This design was run with a modified .lib file in place of the original IHP SG13G2 PDK's. Gate delays, capacitances and power were changed (see the excerpt below), so these are not the results of the original IHP SG13G2. The PDK's .lef, .gds and wire RC files are unchanged.

===== config.mk =====
export PLATFORM = ihp-sg13g2
export DESIGN_NAME = pwr_reset_seq
export DESIGN_NICKNAME = d
export VERILOG_FILES = /design/src/rtl/pwr_reset_pkg.sv /design/src/rtl/reset_sync.sv /design/src/rtl/pwr_reset_seq.sv
export SDC_FILE = /design/constraint.sdc
export NUM_CORES = 1
export LEC_CHECK = 0
export BUFFER_PORTS_ARGS = -buffer_cell sg13g2_buf_4
export CAP_MARGIN = 10
export CORE_UTILIZATION = 50
export DETAILED_ROUTE_END_ITERATION = 10
export GPL_ROUTABILITY_DRIVEN = 0
export LIB_FILES = /design/modified/sg13g2_stdcell_typ_1p20V_25C.lib
export PLACE_DENSITY = 0.71
export SKIP_LAST_GASP = 1
export SLEW_MARGIN = 25
export SYNTH_ARGS = -nofsm -noshare
export SYNTH_HDL_FRONTEND = slang
export SYNTH_HIERARCHICAL = 1
export SYNTH_SLANG_ARGS = --single-unit

===== constraint.sdc =====
create_clock -name clk7 -period 1.5 [get_ports clk7]
set_clock_uncertainty 0.1 [all_clocks]
set_input_delay 0.3 -clock clk7 [delete_from_list [all_inputs] [get_ports clk7]]
set_output_delay 0.3 -clock clk7 [all_outputs]
set_load 0.005 [all_outputs]

===== src/rtl/pwr_reset_pkg.sv =====
// Shared types and constants for the sequenced power-up reset generator.
// Holds the sequencer state encoding and the default/limit parameter values.
package pwr_reset_pkg;

  typedef enum logic [1:0] {
    SYNC    = 2'd0,
    STRETCH = 2'd1,
    RELEASE = 2'd2,
    RUN     = 2'd3
  } seq_state_t;

  localparam int DEF_CNT_W       = 6;
  localparam int DEF_GAP_W       = 3;
  localparam int MAX_NUM_CH      = 8;
  localparam int MIN_SYNC_STAGES = 2;

  // Width of the channel index, which must also hold NUM_CH itself.
  function automatic int ch_width(input int num_ch);
    return $clog2(num_ch + 1);
  endfunction

endpackage


===== src/rtl/reset_sync.sv =====
// Async-assert / sync-deassert reset conditioner: the output drops with rst_n
// immediately and rises only after SYNC_STAGES rising edges of clk7.
module reset_sync
  import pwr_reset_pkg::*;
#(
  parameter int SYNC_STAGES = 2
) (
  input  logic clk7,
  input  logic rst_n,
  output logic rst_n_sync
);

  if (SYNC_STAGES < MIN_SYNC_STAGES) begin : g_bad_stages
    $error("reset_sync: SYNC_STAGES must be at least 2");
  end

  logic [SYNC_STAGES-1:0] sync_reg;

  always_ff @(posedge clk7 or negedge rst_n) begin
    if (!rst_n) begin
      sync_reg <= '0;
    end else begin
      sync_reg <= {sync_reg[SYNC_STAGES-2:0], 1'b1};
    end
  end

  assign rst_n_sync = sync_reg[SYNC_STAGES-1];

endmodule


===== src/rtl/pwr_reset_seq.sv =====
// Sequenced reset generator: stretches a conditioned board reset, then
// releases NUM_CH active-high resets in index order with a fixed gap.
module pwr_reset_seq
  import pwr_reset_pkg::*;
#(
  parameter int CNT_W       = DEF_CNT_W,
  parameter int NUM_CH      = 3,
  parameter int GAP_W       = DEF_GAP_W,
  parameter int SYNC_STAGES = 2
) (
  input  logic              clk7,
  input  logic              rst_n,
  input  logic              enable,
  input  logic              soft_rst_req,
  output logic [NUM_CH-1:0] rst,
  output logic              ready,
  output logic              busy
);

  localparam int              CH_W    = ch_width(NUM_CH);
  localparam logic [CH_W-1:0] FIRST_GAP_CH = CH_W'(1);
  localparam logic [CH_W-1:0] LAST_CH = CH_W'(NUM_CH - 1);

  if (NUM_CH < 1 || NUM_CH > MAX_NUM_CH) begin : g_bad_num_ch
    $error("pwr_reset_seq: NUM_CH must be in 1..8");
  end

  logic rst_n_sync;

  reset_sync #(
    .SYNC_STAGES(SYNC_STAGES)
  ) u_reset_sync (
    .clk7      (clk7),
    .rst_n     (rst_n),
    .rst_n_sync(rst_n_sync)
  );

  seq_state_t       state_reg, state_next;
  logic [CNT_W-1:0] cnt_reg,   cnt_next;
  logic [GAP_W-1:0] gap_reg,   gap_next;
  logic [CH_W-1:0]  ch_reg,    ch_next;
  logic [NUM_CH-1:0] rst_reg,  rst_next;
  logic             ready_reg, ready_next;
  logic             busy_reg,  busy_next;

  // One-hot decode of the channel currently waiting for its gap to expire.
  logic [NUM_CH-1:0] ch_sel;

  for (genvar gi = 0; gi < NUM_CH; gi++) begin : g_ch_sel
    assign ch_sel[gi] = (ch_reg == CH_W'(gi));
  end

  logic restart;
  assign restart = soft_rst_req && (state_reg != SYNC);

  always_ff @(posedge clk7 or negedge rst_n) begin
    if (!rst_n) begin
      state_reg <= SYNC;
      cnt_reg   <= '0;
      gap_reg   <= '0;
      ch_reg    <= '0;
      rst_reg   <= '1;
      ready_reg <= 1'b0;
      busy_reg  <= 1'b1;
    end else begin
      state_reg <= state_next;
      cnt_reg   <= cnt_next;
      gap_reg   <= gap_next;
      ch_reg    <= ch_next;
      rst_reg   <= rst_next;
      ready_reg <= ready_next;
      busy_reg  <= busy_next;
    end
  end

  always_comb begin
    state_next = state_reg;
    cnt_next   = cnt_reg;
    gap_next   = gap_reg;
    ch_next    = ch_reg;
    rst_next   = rst_reg;
    ready_next = ready_reg;
    busy_next  = busy_reg;

    // A soft request wins over any terminal count on the same edge.
    if (restart) begin
      state_next = STRETCH;
      cnt_next   = '0;
      gap_next   = '0;
      ch_next    = '0;
      rst_next   = '1;
      ready_next = 1'b0;
      busy_next  = 1'b1;
    end else begin
      case (state_reg)
        SYNC: begin
          if (rst_n_sync) begin
            state_next = STRETCH;
            cnt_next   = '0;
          end
        end

        STRETCH: begin
          if (enable) begin
            cnt_next = cnt_reg + 1'b1;
            if (cnt_reg == '1) begin
              rst_next[0] = 1'b0;
              gap_next    = '0;
              ch_next     = FIRST_GAP_CH;
              if (NUM_CH == 1) begin
                state_next = RUN;
                ready_next = 1'b1;
                busy_next  = 1'b0;
              end else begin
                state_next = RELEASE;
              end
            end
          end
        end

        RELEASE: begin
          if (enable) begin
            gap_next = gap_reg + 1'b1;
            if (gap_reg == '1) begin
              rst_next = rst_reg & ~ch_sel;
              ch_next  = ch_reg + 1'b1;
              if (ch_reg == LAST_CH) begin
                state_next = RUN;
                ready_next = 1'b1;
                busy_next  = 1'b0;
              end
            end
          end
        end

        RUN: begin
          rst_next   = '0;
          ready_next = 1'b1;
          busy_next  = 1'b0;
        end

        default: begin
          state_next = SYNC;
        end
      endcase
    end
  end

  assign rst   = rst_reg;
  assign ready = ready_reg;
  assign busy  = busy_reg;

endmodule


===== ihp-sg13g2_excerpts/config.mk =====
# From ihp-sg13g2/config.mk (excerpt)
# The design's config.mk overrides what is set with ?=.
export DONT_USE_CELLS += \
sg13g2_lgcp_1 \
sg13g2_sighold \
sg13g2_slgcp_1 \
sg13g2_dfrbp_2
export CORE_MARGIN ?= 17.5
export PLACE_DENSITY ?= 0.65
export MIN_ROUTING_LAYER    ?= Metal2
export MAX_ROUTING_LAYER    ?= Metal5

===== ihp-sg13g2_excerpts/tech.lef =====
# From ihp-sg13g2/lef/sg13g2_tech.lef (excerpt)
LAYER Metal1
  TYPE ROUTING ;
  DIRECTION HORIZONTAL ;
  PITCH 0.42 ;
  WIDTH 0.16 ;
END Metal1
LAYER Metal2
  TYPE ROUTING ;
  DIRECTION VERTICAL ;
  PITCH 0.48 ;
  WIDTH 0.20 ;
END Metal2
LAYER Metal3
  TYPE ROUTING ;
  DIRECTION HORIZONTAL ;
  PITCH 0.42 ;
  WIDTH 0.20 ;
END Metal3
LAYER Metal4
  TYPE ROUTING ;
  DIRECTION VERTICAL ;
  PITCH 0.48 ;
  WIDTH 0.20 ;
END Metal4
LAYER Metal5
  TYPE ROUTING ;
  DIRECTION HORIZONTAL ;
  PITCH 0.42 ;
  WIDTH 0.20 ;
END Metal5
# From ihp-sg13g2/lef/sg13g2_stdcell.lef (excerpt)
SITE CoreSite
  CLASS CORE ;
  SIZE 0.48 BY 3.78 ;
END CoreSite

===== ihp-sg13g2_excerpts/setRC.tcl =====
# From ihp-sg13g2/setRC.tcl (excerpt)
# kohm/um and pF/um, for estimates until the routed wires are extracted.
set_layer_rc -layer Metal2 -resistance 2.53519E-03 -capacitance 1.69121E-04
set_layer_rc -layer Metal3 -resistance 1.54329E-03 -capacitance 1.82832E-04
set_layer_rc -layer Metal4 -resistance 6.31424E-04 -capacitance 1.66454E-04
set_layer_rc -layer Metal5 -resistance 6.84051E-04 -capacitance 8.57431E-05
set_wire_rc -signal -resistance 2.07259E-03 -capacitance 1.73072E-04
set_wire_rc -clock -resistance 2.48603E-03 -capacitance 1.44812E-04

===== ihp-sg13g2_excerpts/modified/cells.lib =====
/* Modified .lib (not the original IHP SG13G2 values) */
/* Excerpt of the modified library that the flow read. It holds, for a selection of cell families,
   the type with the most instances after synthesis. Some cells of the worst setup path after layout
   are included. Delay tables are given for some arcs of that path, cut to the rows and columns near
   its slews and loads. Where several tables fit an arc's edges, the slowest sets its delay; tables
   that set no delay on this path are left out. Further tables are examples, with their first few
   index points only. Everything else is left out. */
/* /design/modified/sg13g2_stdcell_typ_1p20V_25C.lib (modified) */
library (sg13g2_stdcell_typ_1p20V_25C) {
  delay_model : table_lookup;
  capacitive_load_unit (1,pf);
  leakage_power_unit : "1pW";
  time_unit : "1ns";
  voltage_unit : "1V";
  input_threshold_pct_fall : 50;
  input_threshold_pct_rise : 50;
  nom_voltage : 1.2;
  output_threshold_pct_fall : 50;
  output_threshold_pct_rise : 50;
  slew_lower_threshold_pct_fall : 20;
  slew_lower_threshold_pct_rise : 20;
  slew_upper_threshold_pct_fall : 80;
  slew_upper_threshold_pct_rise : 80;
  power_lut_template (POWER_7x7ds1) {
    variable_1 : input_transition_time;
    variable_2 : total_output_net_capacitance;
  }
  lu_table_template (TIMING_DELAY_7x7ds1) {
    variable_1 : input_net_transition;
    variable_2 : total_output_net_capacitance;
  }
  power_lut_template (passive_POWER_7x1ds1) {
    variable_1 : input_transition_time;
  }
  cell (sg13g2_a21oi_1) {
    area : 9.072;
    cell_leakage_power : 152.254;
    pin (Y) {
      direction : "output";
      function : "!((A1*A2)+B1)";
      internal_power () {
        related_pin : "B1";
        rise_power (POWER_7x7ds1) {
          index_1 ("0.0186, 0.0966, 0.174");
          index_2 ("0.001, 0.0234");
          values ( \
            "0.00220478, 0.00264468", \
            "0.00214634, 0.00240001", \
            "0.00229774, 0.00232475" \
          );
        }
      }
    }
    pin (A1) {
      direction : "input";
      capacitance : 0.00271253;
      rise_capacitance : 0.00268733;
      fall_capacitance : 0.00273773;
    }
    pin (A2) {
      direction : "input";
      capacitance : 0.00274454;
      rise_capacitance : 0.00278624;
      fall_capacitance : 0.00270284;
    }
    pin (B1) {
      direction : "input";
      capacitance : 0.00259046;
      rise_capacitance : 0.00265392;
      fall_capacitance : 0.00252701;
    }
  }
  cell (sg13g2_a22oi_1) {
    area : 10.8486;
    pin (Y) {
      direction : "output";
      function : "!((A1*A2)+(B1*B2))";
      timing () {
        related_pin : "B1";
        timing_sense : negative_unate;
        timing_type : combinational;
        when : "(A1 * !A2)";
        cell_fall (TIMING_DELAY_7x7ds1) {
          index_1 ("0.174, 0.3294");
          index_2 ("0.001, 0.0234");
          values ( \
            "0.0767121, 0.191288", \
            "0.0968553, 0.24045" \
          );
        }
      }
    }
    pin (A1) {
      direction : "input";
      capacitance : 0.00279325;
      rise_capacitance : 0.00277251;
      fall_capacitance : 0.00281399;
    }
    pin (A2) {
      direction : "input";
      capacitance : 0.00278612;
      rise_capacitance : 0.00283235;
      fall_capacitance : 0.0027399;
    }
    pin (B1) {
      direction : "input";
      capacitance : 0.00273408;
      rise_capacitance : 0.00285754;
      fall_capacitance : 0.00261063;
    }
    pin (B2) {
      direction : "input";
      capacitance : 0.00271385;
      rise_capacitance : 0.00277091;
      fall_capacitance : 0.0026568;
    }
  }
  cell (sg13g2_and2_1) {
    area : 9.072;
    cell_leakage_power : 141.738;
    pin (X) {
      direction : "output";
      function : "(A*B)";
      timing () {
        related_pin : "A";
        timing_sense : positive_unate;
        timing_type : combinational;
        cell_rise (TIMING_DELAY_7x7ds1) {
          index_1 ("0.0186, 0.0966, 0.174");
          index_2 ("0.001, 0.0234");
          values ( \
            "0.0895016, 0.182361", \
            "0.132958, 0.227131", \
            "0.161475, 0.256763" \
          );
        }
      }
    }
    pin (A) {
      direction : "input";
      capacitance : 0.00233916;
      rise_capacitance : 0.00234082;
      fall_capacitance : 0.00233748;
    }
    pin (B) {
      direction : "input";
      capacitance : 0.00233323;
      rise_capacitance : 0.00238234;
      fall_capacitance : 0.00228412;
    }
  }
  cell (sg13g2_buf_8) {
    area : 23.5872;
    cell_leakage_power : 969.766;
    pin (X) {
      direction : "output";
      function : "A";
      timing () {
        related_pin : "A";
        timing_sense : positive_unate;
        timing_type : combinational;
        cell_rise (TIMING_DELAY_7x7ds1) {
          index_1 ("0.0186, 0.0966");
          index_2 ("0.001, 0.1872, 0.312");
          values ( \
            "0.0648097, 0.149305, 0.20019", \
            "0.108667, 0.194526, 0.245239" \
          );
        }
      }
    }
    pin (A) {
      direction : "input";
      capacitance : 0.00848012;
      rise_capacitance : 0.00862176;
      fall_capacitance : 0.00833849;
    }
  }
  cell (sg13g2_dfrbpq_1) {
    area : 48.9888;
    cell_leakage_power : 638.145;
    pin (Q) {
      direction : "output";
      function : "IQ";
      timing () {
        related_pin : "CLK";
        timing_sense : non_unate;
        timing_type : rising_edge;
        cell_rise (TIMING_DELAY_7x7ds1) {
          index_1 ("0.0186, 0.0966, 0.174");
          index_2 ("0.0234, 0.039");
          values ( \
            "0.248143, 0.296657", \
            "0.290866, 0.33951", \
            "0.31948, 0.368112" \
          );
        }
      }
    }
    pin (CLK) {
      direction : "input";
      capacitance : 0.0026312;
      rise_capacitance : 0.00282088;
      fall_capacitance : 0.00240989;
      internal_power () {
        rise_power (passive_POWER_7x1ds1) {
          index_1 ("0.0186, 0.0966");
          values ( \
            "0.00961072, 0.00927463" \
          );
        }
      }
    }
    pin (D) {
      direction : "input";
      capacitance : 0.00134864;
      rise_capacitance : 0.00133905;
      fall_capacitance : 0.00135823;
    }
    pin (RESET_B) {
      direction : "input";
      capacitance : 0.00483233;
      rise_capacitance : 0.00484176;
      fall_capacitance : 0.00482446;
    }
    ff (IQ,IQN) {
      clear : "RESET_B'";
      clocked_on : "CLK";
      next_state : "D";
    }
  }
  cell (sg13g2_inv_1) {
    area : 5.4432;
    cell_leakage_power : 105.215;
    pin (Y) {
      direction : "output";
      function : "!(A)";
      timing () {
        related_pin : "A";
        timing_sense : negative_unate;
        timing_type : combinational;
        cell_rise (TIMING_DELAY_7x7ds1) {
          index_1 ("0.0186, 0.0966, 0.174");
          index_2 ("0.001, 0.0234");
          values ( \
            "0.0187139, 0.0772562", \
            "0.0362484, 0.115915", \
            "0.045008, 0.146537" \
          );
        }
      }
    }
    pin (A) {
      direction : "input";
      capacitance : 0.00312552;
      rise_capacitance : 0.00318193;
      fall_capacitance : 0.00306912;
    }
  }
  cell (sg13g2_mux2_1) {
    area : 18.144;
    cell_leakage_power : 268.51;
    pin (X) {
      direction : "output";
      function : "(!S*A0)+(S*A1)";
      timing () {
        related_pin : "A0";
        timing_sense : positive_unate;
        timing_type : combinational;
        cell_rise (TIMING_DELAY_7x7ds1) {
          index_1 ("0.0186, 0.0966, 0.174");
          index_2 ("0.001, 0.0234");
          values ( \
            "0.0902045, 0.170837", \
            "0.130753, 0.211765", \
            "0.158346, 0.240378" \
          );
        }
      }
    }
    pin (A0) {
      direction : "input";
      capacitance : 0.00283616;
      rise_capacitance : 0.00287947;
      fall_capacitance : 0.00279284;
    }
    pin (A1) {
      direction : "input";
      capacitance : 0.0029423;
      rise_capacitance : 0.00298544;
      fall_capacitance : 0.00289917;
    }
    pin (S) {
      direction : "input";
      capacitance : 0.00515132;
      rise_capacitance : 0.00519852;
      fall_capacitance : 0.00510411;
    }
  }
  cell (sg13g2_nand2_1) {
    area : 7.2576;
    cell_leakage_power : 91.8075;
    pin (Y) {
      direction : "output";
      function : "!(A*B)";
    }
    pin (A) {
      direction : "input";
      capacitance : 0.00314566;
      rise_capacitance : 0.00319113;
      fall_capacitance : 0.0031002;
    }
    pin (B) {
      direction : "input";
      capacitance : 0.00324615;
      rise_capacitance : 0.00337467;
      fall_capacitance : 0.00311762;
    }
  }
  cell (sg13g2_nand4_1) {
    area : 10.8864;
    pin (Y) {
      direction : "output";
      function : "!(A*B*C*D)";
      timing () {
        related_pin : "B";
        timing_sense : negative_unate;
        timing_type : combinational;
        cell_fall (TIMING_DELAY_7x7ds1) {
          index_1 ("0.0966, 0.174");
          index_2 ("0.001, 0.0234, 0.039");
          values ( \
            "0.118467, 0.343094, 0.493074", \
            "0.140954, 0.380146, 0.531228" \
          );
        }
      }
    }
    pin (A) {
      direction : "input";
      capacitance : 0.00312942;
      rise_capacitance : 0.00316369;
      fall_capacitance : 0.00309514;
    }
    pin (B) {
      direction : "input";
      capacitance : 0.00328127;
      rise_capacitance : 0.00338661;
      fall_capacitance : 0.00317592;
    }
    pin (C) {
      direction : "input";
      capacitance : 0.00330169;
      rise_capacitance : 0.00342088;
      fall_capacitance : 0.00318249;
    }
    pin (D) {
      direction : "input";
      capacitance : 0.00326928;
      rise_capacitance : 0.00340218;
      fall_capacitance : 0.00313639;
    }
  }
  cell (sg13g2_nor2_1) {
    area : 7.2576;
    cell_leakage_power : 146.775;
    pin (Y) {
      direction : "output";
      function : "!(A+B)";
    }
    pin (A) {
      direction : "input";
      capacitance : 0.00322312;
      rise_capacitance : 0.00319291;
      fall_capacitance : 0.00325333;
    }
    pin (B) {
      direction : "input";
      capacitance : 0.0030942;
      rise_capacitance : 0.00317234;
      fall_capacitance : 0.00301606;
    }
  }
  cell (sg13g2_nor3_1) {
    area : 9.072;
    pin (Y) {
      direction : "output";
      function : "!(A+B+C)";
      timing () {
        related_pin : "C";
        timing_sense : negative_unate;
        timing_type : combinational;
        cell_rise (TIMING_DELAY_7x7ds1) {
          index_1 ("0.174, 0.3294");
          index_2 ("0.001, 0.0234");
          values ( \
            "0.0944697, 0.309334", \
            "0.117041, 0.367952" \
          );
        }
      }
    }
    pin (A) {
      direction : "input";
      capacitance : 0.00319164;
      rise_capacitance : 0.00314834;
      fall_capacitance : 0.00323493;
    }
    pin (B) {
      direction : "input";
      capacitance : 0.0032036;
      rise_capacitance : 0.00319341;
      fall_capacitance : 0.00321379;
    }
    pin (C) {
      direction : "input";
      capacitance : 0.00307269;
      rise_capacitance : 0.00315475;
      fall_capacitance : 0.00299062;
    }
  }
  cell (sg13g2_o21ai_1) {
    area : 9.072;
    cell_leakage_power : 120.308;
    pin (Y) {
      direction : "output";
      function : "!((A1+A2)*B1)";
      timing () {
        related_pin : "A2";
        timing_sense : negative_unate;
        timing_type : combinational;
        cell_rise (TIMING_DELAY_7x7ds1) {
          index_1 ("0.0186, 0.0966");
          index_2 ("0.001, 0.0234");
          values ( \
            "0.0766138, 0.283437", \
            "0.115146, 0.33011" \
          );
        }
      }
      internal_power () {
        related_pin : "B1";
        rise_power (POWER_7x7ds1) {
          index_1 ("0.0186, 0.0966");
          index_2 ("0.001, 0.0234, 0.039");
          values ( \
            "0.00181245, 0.00236207, 0.00235391", \
            "0.00164831, 0.00210947, 0.00215118" \
          );
        }
      }
    }
    pin (A1) {
      direction : "input";
      capacitance : 0.00286582;
      rise_capacitance : 0.00294455;
      fall_capacitance : 0.00278708;
    }
    pin (A2) {
      direction : "input";
      capacitance : 0.00283951;
      rise_capacitance : 0.00299841;
      fall_capacitance : 0.00268061;
    }
    pin (B1) {
      direction : "input";
      capacitance : 0.00272819;
      rise_capacitance : 0.00280468;
      fall_capacitance : 0.00265169;
    }
  }
  cell (sg13g2_or2_1) {
    area : 9.072;
    cell_leakage_power : 103.406;
    pin (X) {
      direction : "output";
      function : "(A+B)";
      timing () {
        related_pin : "A";
        timing_sense : positive_unate;
        timing_type : combinational;
        cell_rise (TIMING_DELAY_7x7ds1) {
          index_1 ("0.0186, 0.0966, 0.174");
          index_2 ("0.001, 0.0234");
          values ( \
            "0.079477, 0.172501", \
            "0.131878, 0.225639", \
            "0.165671, 0.260658" \
          );
        }
      }
    }
    pin (A) {
      direction : "input";
      capacitance : 0.00239469;
      rise_capacitance : 0.00238552;
      fall_capacitance : 0.00240384;
    }
    pin (B) {
      direction : "input";
      capacitance : 0.00222821;
      rise_capacitance : 0.00227849;
      fall_capacitance : 0.00217791;
    }
  }
  cell (sg13g2_tiehi) {
    area : 7.2576;
    cell_leakage_power : 83.0345;
    pin (L_HI) {
      direction : "output";
      function : "1";
    }
  }
}

(results with the modified .lib)
# Word level (Yosys, flattened, before mapping)
# Index checks and enable logic that the tools add are counted.
# W data, S select, Z words.
# op_classes
mul,0
n_eq_ne,13
n_bitwise,2
n_div,0
n_reduce_logical,16
n_addsub,3
shift,0
magnitude_cmp,0
mux,40
# ops
operator,n
$mux W2,12
$mux W3,7
$mux W6,3
$ne A3 B3 Y1 const B,5
$pmux W6 S2,1
$mux W1,10
$reduce_and A5 Y1,2
$reduce_bool A3 Y1,3
$pmux W2 S2,2
$reduce_and A4 Y1,2
$reduce_bool A4 Y1,2
$reduce_and A7 Y1,1
$add A6 B1 Y6 const B,1
$eq A2 B2 Y1 const B,3
$eq A6 B6 Y1 const B,1
$pmux W2 S3,1
$pmux W3 S2,1
$reduce_and A3 Y1,2
$eq A2 B1 Y1 const B,2
$logic_not A2 Y1,2
$pmux W1 S2,2
$add A3 B1 Y3 const B,1
$and A3 B3 Y3,1
$eq A3 B3 Y1 const B,1
6 further kinds,6
# totals
mem_count,0
mem_bits_ro,0
latchBits,0
output_inout_bits,5
register_bits,20
in_bits,4
elab_cells,83
mem_bits_rw,0

# Logic depth before layout (Yosys ltp)
# logic_depth
word_depth,7
mapped_depth,6
mapped_depth_nobuf,4

# Modules after synthesis
# The synthesis kept the hierarchy.
# by_module_without_submodules
mod,seq_area_each_um2,instances,area_each_um2,cells_each
pwr_reset_seq,881.8,1,1972.1,131
reset_sync,98.0,1,105.2,3

# Least setup slack after synthesis
# Ideal clock, no wire load.
# synth_timing
path_type,input to register
from,input soft_rst_req
to,register cnt_reg[1]
arrival_ps,976
setup_time_ps,134
slack_ps,290
n_path_buf,2
required_ps,1266
stages,6
path_cell_list,buf_8 nor2_2 and3_1 buf_2 and2_1 mux2_1
# synth_via
elab_chain_cells,3
word_cells_on_any_way,6
cone_classes,eq/ne (2); mux (1); reduce/logical (3)
# synth_rtl
element,line,rtl
from (decl),pwr_reset_seq.sv:14,"input logic soft_rst_req,"
$logic_and A1 B1 Y1 (*),pwr_reset_seq.sv:54,assign restart = soft_rst_req && (state_reg != SYNC);
$ne A3 B2 Y1 (no line) (tied with other cells),-,
$reduce_and A3 Y1 (no line),-,
to (signal assigned),pwr_reset_seq.sv:67,cnt_reg <= cnt_next;
to (decl),pwr_reset_seq.sv:39,"logic [CNT_W-1:0] cnt_reg, cnt_next;"
# Every way passes the cells marked *; elsewhere a longest branch is shown, timed or not.
# A chain may end at the register's enable or synchronous reset.

# Final worst setup path
# layout_timing
from,register gap_reg[0]
to,register ch_reg[0]
# layout_via
elab_chain_cells,3
# layout_rtl
element,line,rtl
from (decl),pwr_reset_seq.sv:40,"logic [GAP_W-1:0] gap_reg, gap_next;"
from (signal assigned),pwr_reset_seq.sv:68,gap_reg <= gap_next;
$eq A3 B3 Y1,pwr_reset_seq.sv:124,if (gap_reg == '1) begin
$ne A3 B3 Y1 (no line),-,
$reduce_and A5 Y1 (no line),-,
to (signal assigned),pwr_reset_seq.sv:69,ch_reg <= ch_next;
to (decl),pwr_reset_seq.sv:41,"logic [CH_W-1:0] ch_reg, ch_next;"
# No other way between the ends.

# The excerpt's cells in the synthesized netlist
# synth_cells_by_type
cell,n,area_um2
dfrbpq_1,20,979.8
inv_1,12,65.3
a21oi_1,10,90.7
o21ai_1,10,90.7
nand2_1,10,72.6
nor2_1,10,72.6
nor3_1,5,45.4
mux2_1,3,54.4
nand4_1,3,32.7
a22oi_1,3,32.5
and2_1,3,27.2
or2_1,3,27.2
buf_8,2,47.2
tiehi,1,7.3
types not in the excerpt (15),39,431.8
total,134,2077.4

# Slew, load and delay along the final worst setup path
# Loads are pin plus wire capacitance. Wire resistance can move a delay away from a plain table lookup.
# layout_launch
path_type,register to register
launch_clock_arrival_ns,0.2345
# layout_path_arcs
cell,arc,edges,wire_delay_in_ns,in_slew_ns,fanout,load_pF,arc_delay_ns
dfrbpq_1,CLK->Q,rise->rise,0.0000,0.0685,8,0.0336,0.3070
nand4_1,B->Y,rise->fall,0.0003,0.1585,2,0.0129,0.2615
nor3_1,C->Y,fall->rise,0.0003,0.2197,3,0.0141,0.2325
a22oi_1,B1->Y,rise->fall,0.0001,0.2224,1,0.0050,0.1048
o21ai_1,A2->Y,fall->rise,0.0000,0.0756,1,0.0047,0.1397
# layout_capture
arrival_ns,1.2808
required_ns,1.4704
slack_ns,0.1896

(results with the modified .lib)
==> summary.md <==
| Metric | Value |
|---|---|
| Die Area | a little under 10000 um^2 |
| Wirelength per Cell | 22.7 um |
| Clk sinks | 20 |
| Mapped cell area | roughly 2100 um^2 |
| Overflow left after global routing | 0 |
| Post-synthesis sequential element count | 20 |
| Number of setup buffers added after CTS | 0 |
| Period Utilization, post-route | 87.4% |
| Worst IR Drop VDD | approximately 3100 uV |
| Total number of vias | 998 |
| Number of core rows | 16 |
| Synth cell types | 29 |
| Maximum clock rate | roughly 0.76 GHz |
| CTS buffer count | 5 |
| Reg area | approximately 980 um^2 |
| Maximum level of the CTS H-tree | 2 |
| Setup-violating endpoint count in the final report | 0 |
| Final-stage net count | 158 |
| Final core occ | slightly below 60% |
| TritonCTS clock tree | built |
| Via count of the first global-routing pass | 991 |
| Number of antenna violations at the first check in global routing | 0 |
| Combinational family with the most area after synthesis | simple AND/OR/NAND/NOR gates |
| Max-cap viol count | 0 |
| Compound-cell area share of the yosys netlist | 15.5% |
| Average via count per standard cell | roughly 6.6 |
| Number of flip-flops in the largest register | 6 |
| Fraction of power spent switching nets | between 10% and 20% |
| Pin count of the biggest net entering global routing | 9 |
| XOR/XNOR Fraction of Synth Area | 0% |
| Startpoint of the worst-slack reg-to-reg timing path | gap_reg[0] |
| Number of well-tap cells placed | 0 |
| Final Hold Violating Endpoints | 0 |
| Data arrival time at the worst-slack endpoint | 1.28 ns |
| Antenna Violating Nets Remaining | 0 |
| Max-fanout violation count | 0 |
| Crit path required time | 1.47 ns |
| Critical path buffer and inverter count | 0 |
| Average footprint of a synthesized cell | 15.5 um^2 |
| Horizontal die dimension | 99.5 um |
| Length of routed Metal3 wiring | around 1600 um |
| Sequential share of power | 73.6% |
| Die Y | 99.5 um |
| Number of I/O port buffers | 8 |
| Metal2 wire length | between 1500 and 2000 um |
| Maximum fanout encountered on the critical timing path | 8 |
| Reg2reg end | ch_reg[0] |
| Area added between synthesis and finish | 7.42% |
| Wire length of the first global-routing pass | between 5000 and 6000 um |
| Gate power share | 5.4% |
| Initial detailed-routing violation count | ~70 |
| Mapped Cells | 134 |
| Highest routing layer actually used | Metal4 |
| Filler cell count in the final layout | between 200 and 250 |
| Stage delay of the slowest cell on the critical path | 0.31 ns |
| Post-route setup TNS | 0 ns |
| Crit start category | flop |
| Fraction of layout cells with a size suffix above 1 | 9.87% |
| Num ports | 9 |
| Clock Tree Buf Depth | 2 |
| Area fraction in and, or, nand and nor cells after synthesis | a little over a quarter |
| Initial core utilization | between 50% and 60% |
| Status | finished clean |
| Share of cell area taken by muxes after synthesis | around 3.6% |
| # hold bufs at CTS | 0 |
| Final routed wirelength across all metal layers | 3440 um |
| Leakage | ~150 nW |
| Core footprint | roughly 3900 um^2 |
| Library cell used as clock root buffer | sg13g2_buf_2 |
| Critical path start-end classification | reg2reg |
| Number of nets produced by synthesis | between 100 and 150 |
| Final Critical Period | about 1.3 ns |
| Cell-internal power | slightly above 0.7 mW |
| Clock Pin Slew Worst Setup and Hold Paths | 0.07 ns |
| P per Cell Area | 385 nW/um^2 |
| Number of warning messages in the yosys log | 4 |
| Reg2reg path depth | 4 |
| Top Family by Delay on Critical Path | simple AND/OR/NAND/NOR gates |
| Number of gates on the worst path with buffers counted | 4 |
| Combined area of the multi-input logic cells | roughly 940 um^2 |
| Detail Route Metal4 WL | 128 um |
| Critical path capture point | ch_reg[0] |
| CP Capture Type | flop |
| Net load switching power | 0.142 mW |
| Setup repair after global routing missed its margin | no |
| Transition time at the pin with the least slew margin | 0.300 ns |
| Final slew viol count | 0 |
| Critical path, cell by cell | nand4_1 > nor3_1 > a22oi_1 > o21ai_1 |
| Share of synthesized area occupied by flip-flops and latches | 47.2% |
| Total routing resource utilization after global routing | about 5.4% |
| Worst hold path type | reg2reg |
| DRC Markers | 0 |
| Resized Gates After CTS | 0 |
| Worst-Skew Late Latency | approximately 0.24 ns |
| Clock power frac | 21.0% |
| Antenna diode count | 0 |
| Launching element of the worst setup path | gap_reg[0] |
| First-pass iteration count of the detailed router | 4 |
| Critical-path top delay cell | sg13g2_dfrbpq_1 |
| Slew margin rel. | between 80% and 90% |
| Setup slack of the worst register-to-register path | between 0.15 and 0.2 ns |
| Post-detailed-placement half-perimeter wirelength | 2600 um |
[worst min path at each step]
| stage | from | endpoint | slack [ns] | cells past startpoint |
|---|---|---|---|---|
| after floorplan | u_reset_sync/sync_reg[0] | u_reset_sync/sync_reg[1] | 0.11 | 0 |
| after global placement | u_reset_sync/sync_reg[0] | u_reset_sync/sync_reg[1] | 0.11 | 0 |
| after detailed placement | u_reset_sync/sync_reg[0] | u_reset_sync/sync_reg[1] | 0.12 | 0 |
| after CTS | u_reset_sync/sync_reg[0] | u_reset_sync/sync_reg[1] | 0.13 | 0 |
| after global routing | u_reset_sync/sync_reg[0] | u_reset_sync/sync_reg[1] | 0.14 | 0 |
| final | u_reset_sync/sync_reg[0] | u_reset_sync/sync_reg[1] | 0.13 | 0 |
[stage by stage]
stage | instance area (um^2) | total power [mW] | setup WS (ns) | hold WS, ns | std cells
3_3_place_gp | 2190 | 0.690 | 0.172 | 0.112 | 147
6_report | 2230 | 0.858 | 0.190 | 0.130 | 152
4_1_cts | 2230 | 0.860 | 0.180 | 0.134 | 152
2_1_floorplan | 2080 | 0.674 | 0.290 | 0.106 | 134
5_1_grt | 2230 | 0.885 | 0.0568 | 0.138 | 152
3_5_place_dp | 2190 | 0.690 | 0.144 | 0.116 | 147
[cells in the mapped netlist, drive strengths merged]
library cell / n / area share [%]
a21o: 5 / 3.1
a21oi: 10 / 4.4
a221oi: 3 / 2.1
a22oi: 3 / 1.6
and2: 3 / 1.3
and3: 2 / 1.2
and4: 1 / 0.70
buf: 6 / 4.2
dfrbpq: 20 / 47
inv: 12 / 3.1
mux2: 4 / 3.6
nand2: 10 / 3.5
nand2b: 3 / 1.3
nand3: 7 / 3.1
nand3b: 1 / 0.61
nand4: 3 / 1.6
nor2: 11 / 4.0
nor2b: 6 / 2.6
nor3: 5 / 2.2
nor4: 4 / 2.1
o21ai: 10 / 4.4
or2: 3 / 1.3
or3: 1 / 0.61
tiehi: 1 / 0.35
[power by group through the flow]
stage               Sequential [mW]  Combinational [mW]  Clock [mW]
floorplan                     0.643              0.0309           0
global placement              0.644              0.0456           0
detailed placement            0.644              0.0462           0
CTS                           0.632              0.0465       0.182
global route                  0.632              0.0511       0.203
finish                        0.632              0.0460       0.180
[logic make-up after synthesis]
logic type	after synthesis
buf+inv	18
compound gates	31
flops	20
mux	4
other cells	1
simple gates	60
[routing by layer]
layer   global-route usage (%)  vias up
Metal1                       -      515
Metal2                    13.4      453
Metal3                    8.78       30
Metal4                       0        0
Metal5                       0        -
[placed cells by master, fill, tap and decap left out, types with 5 or more instances in the layout]
cell type	instances
sg13g2_dfrbpq_1	20
sg13g2_inv_1	12
sg13g2_buf_1	11
sg13g2_o21ai_1	10
sg13g2_nor2_1	10
sg13g2_a21oi_1	10
sg13g2_nand2_1	10
sg13g2_buf_4	8
sg13g2_nand3_1	7
sg13g2_nor2b_1	6
sg13g2_nor3_1	5
sg13g2_a21o_1	5
sg13g2_buf_2	5
[layout make-up]
cell class / instances / share of cell area [%]
sequential: 20 / 43.9
tie: 1 / 0.325
inverter: 12 / 2.93
timing repair buffer: 19 / 8.78
multi-input combinational: 95 / 42.0
clock buffer: 5 / 2.03
Power figures use the tool's default switching activity.
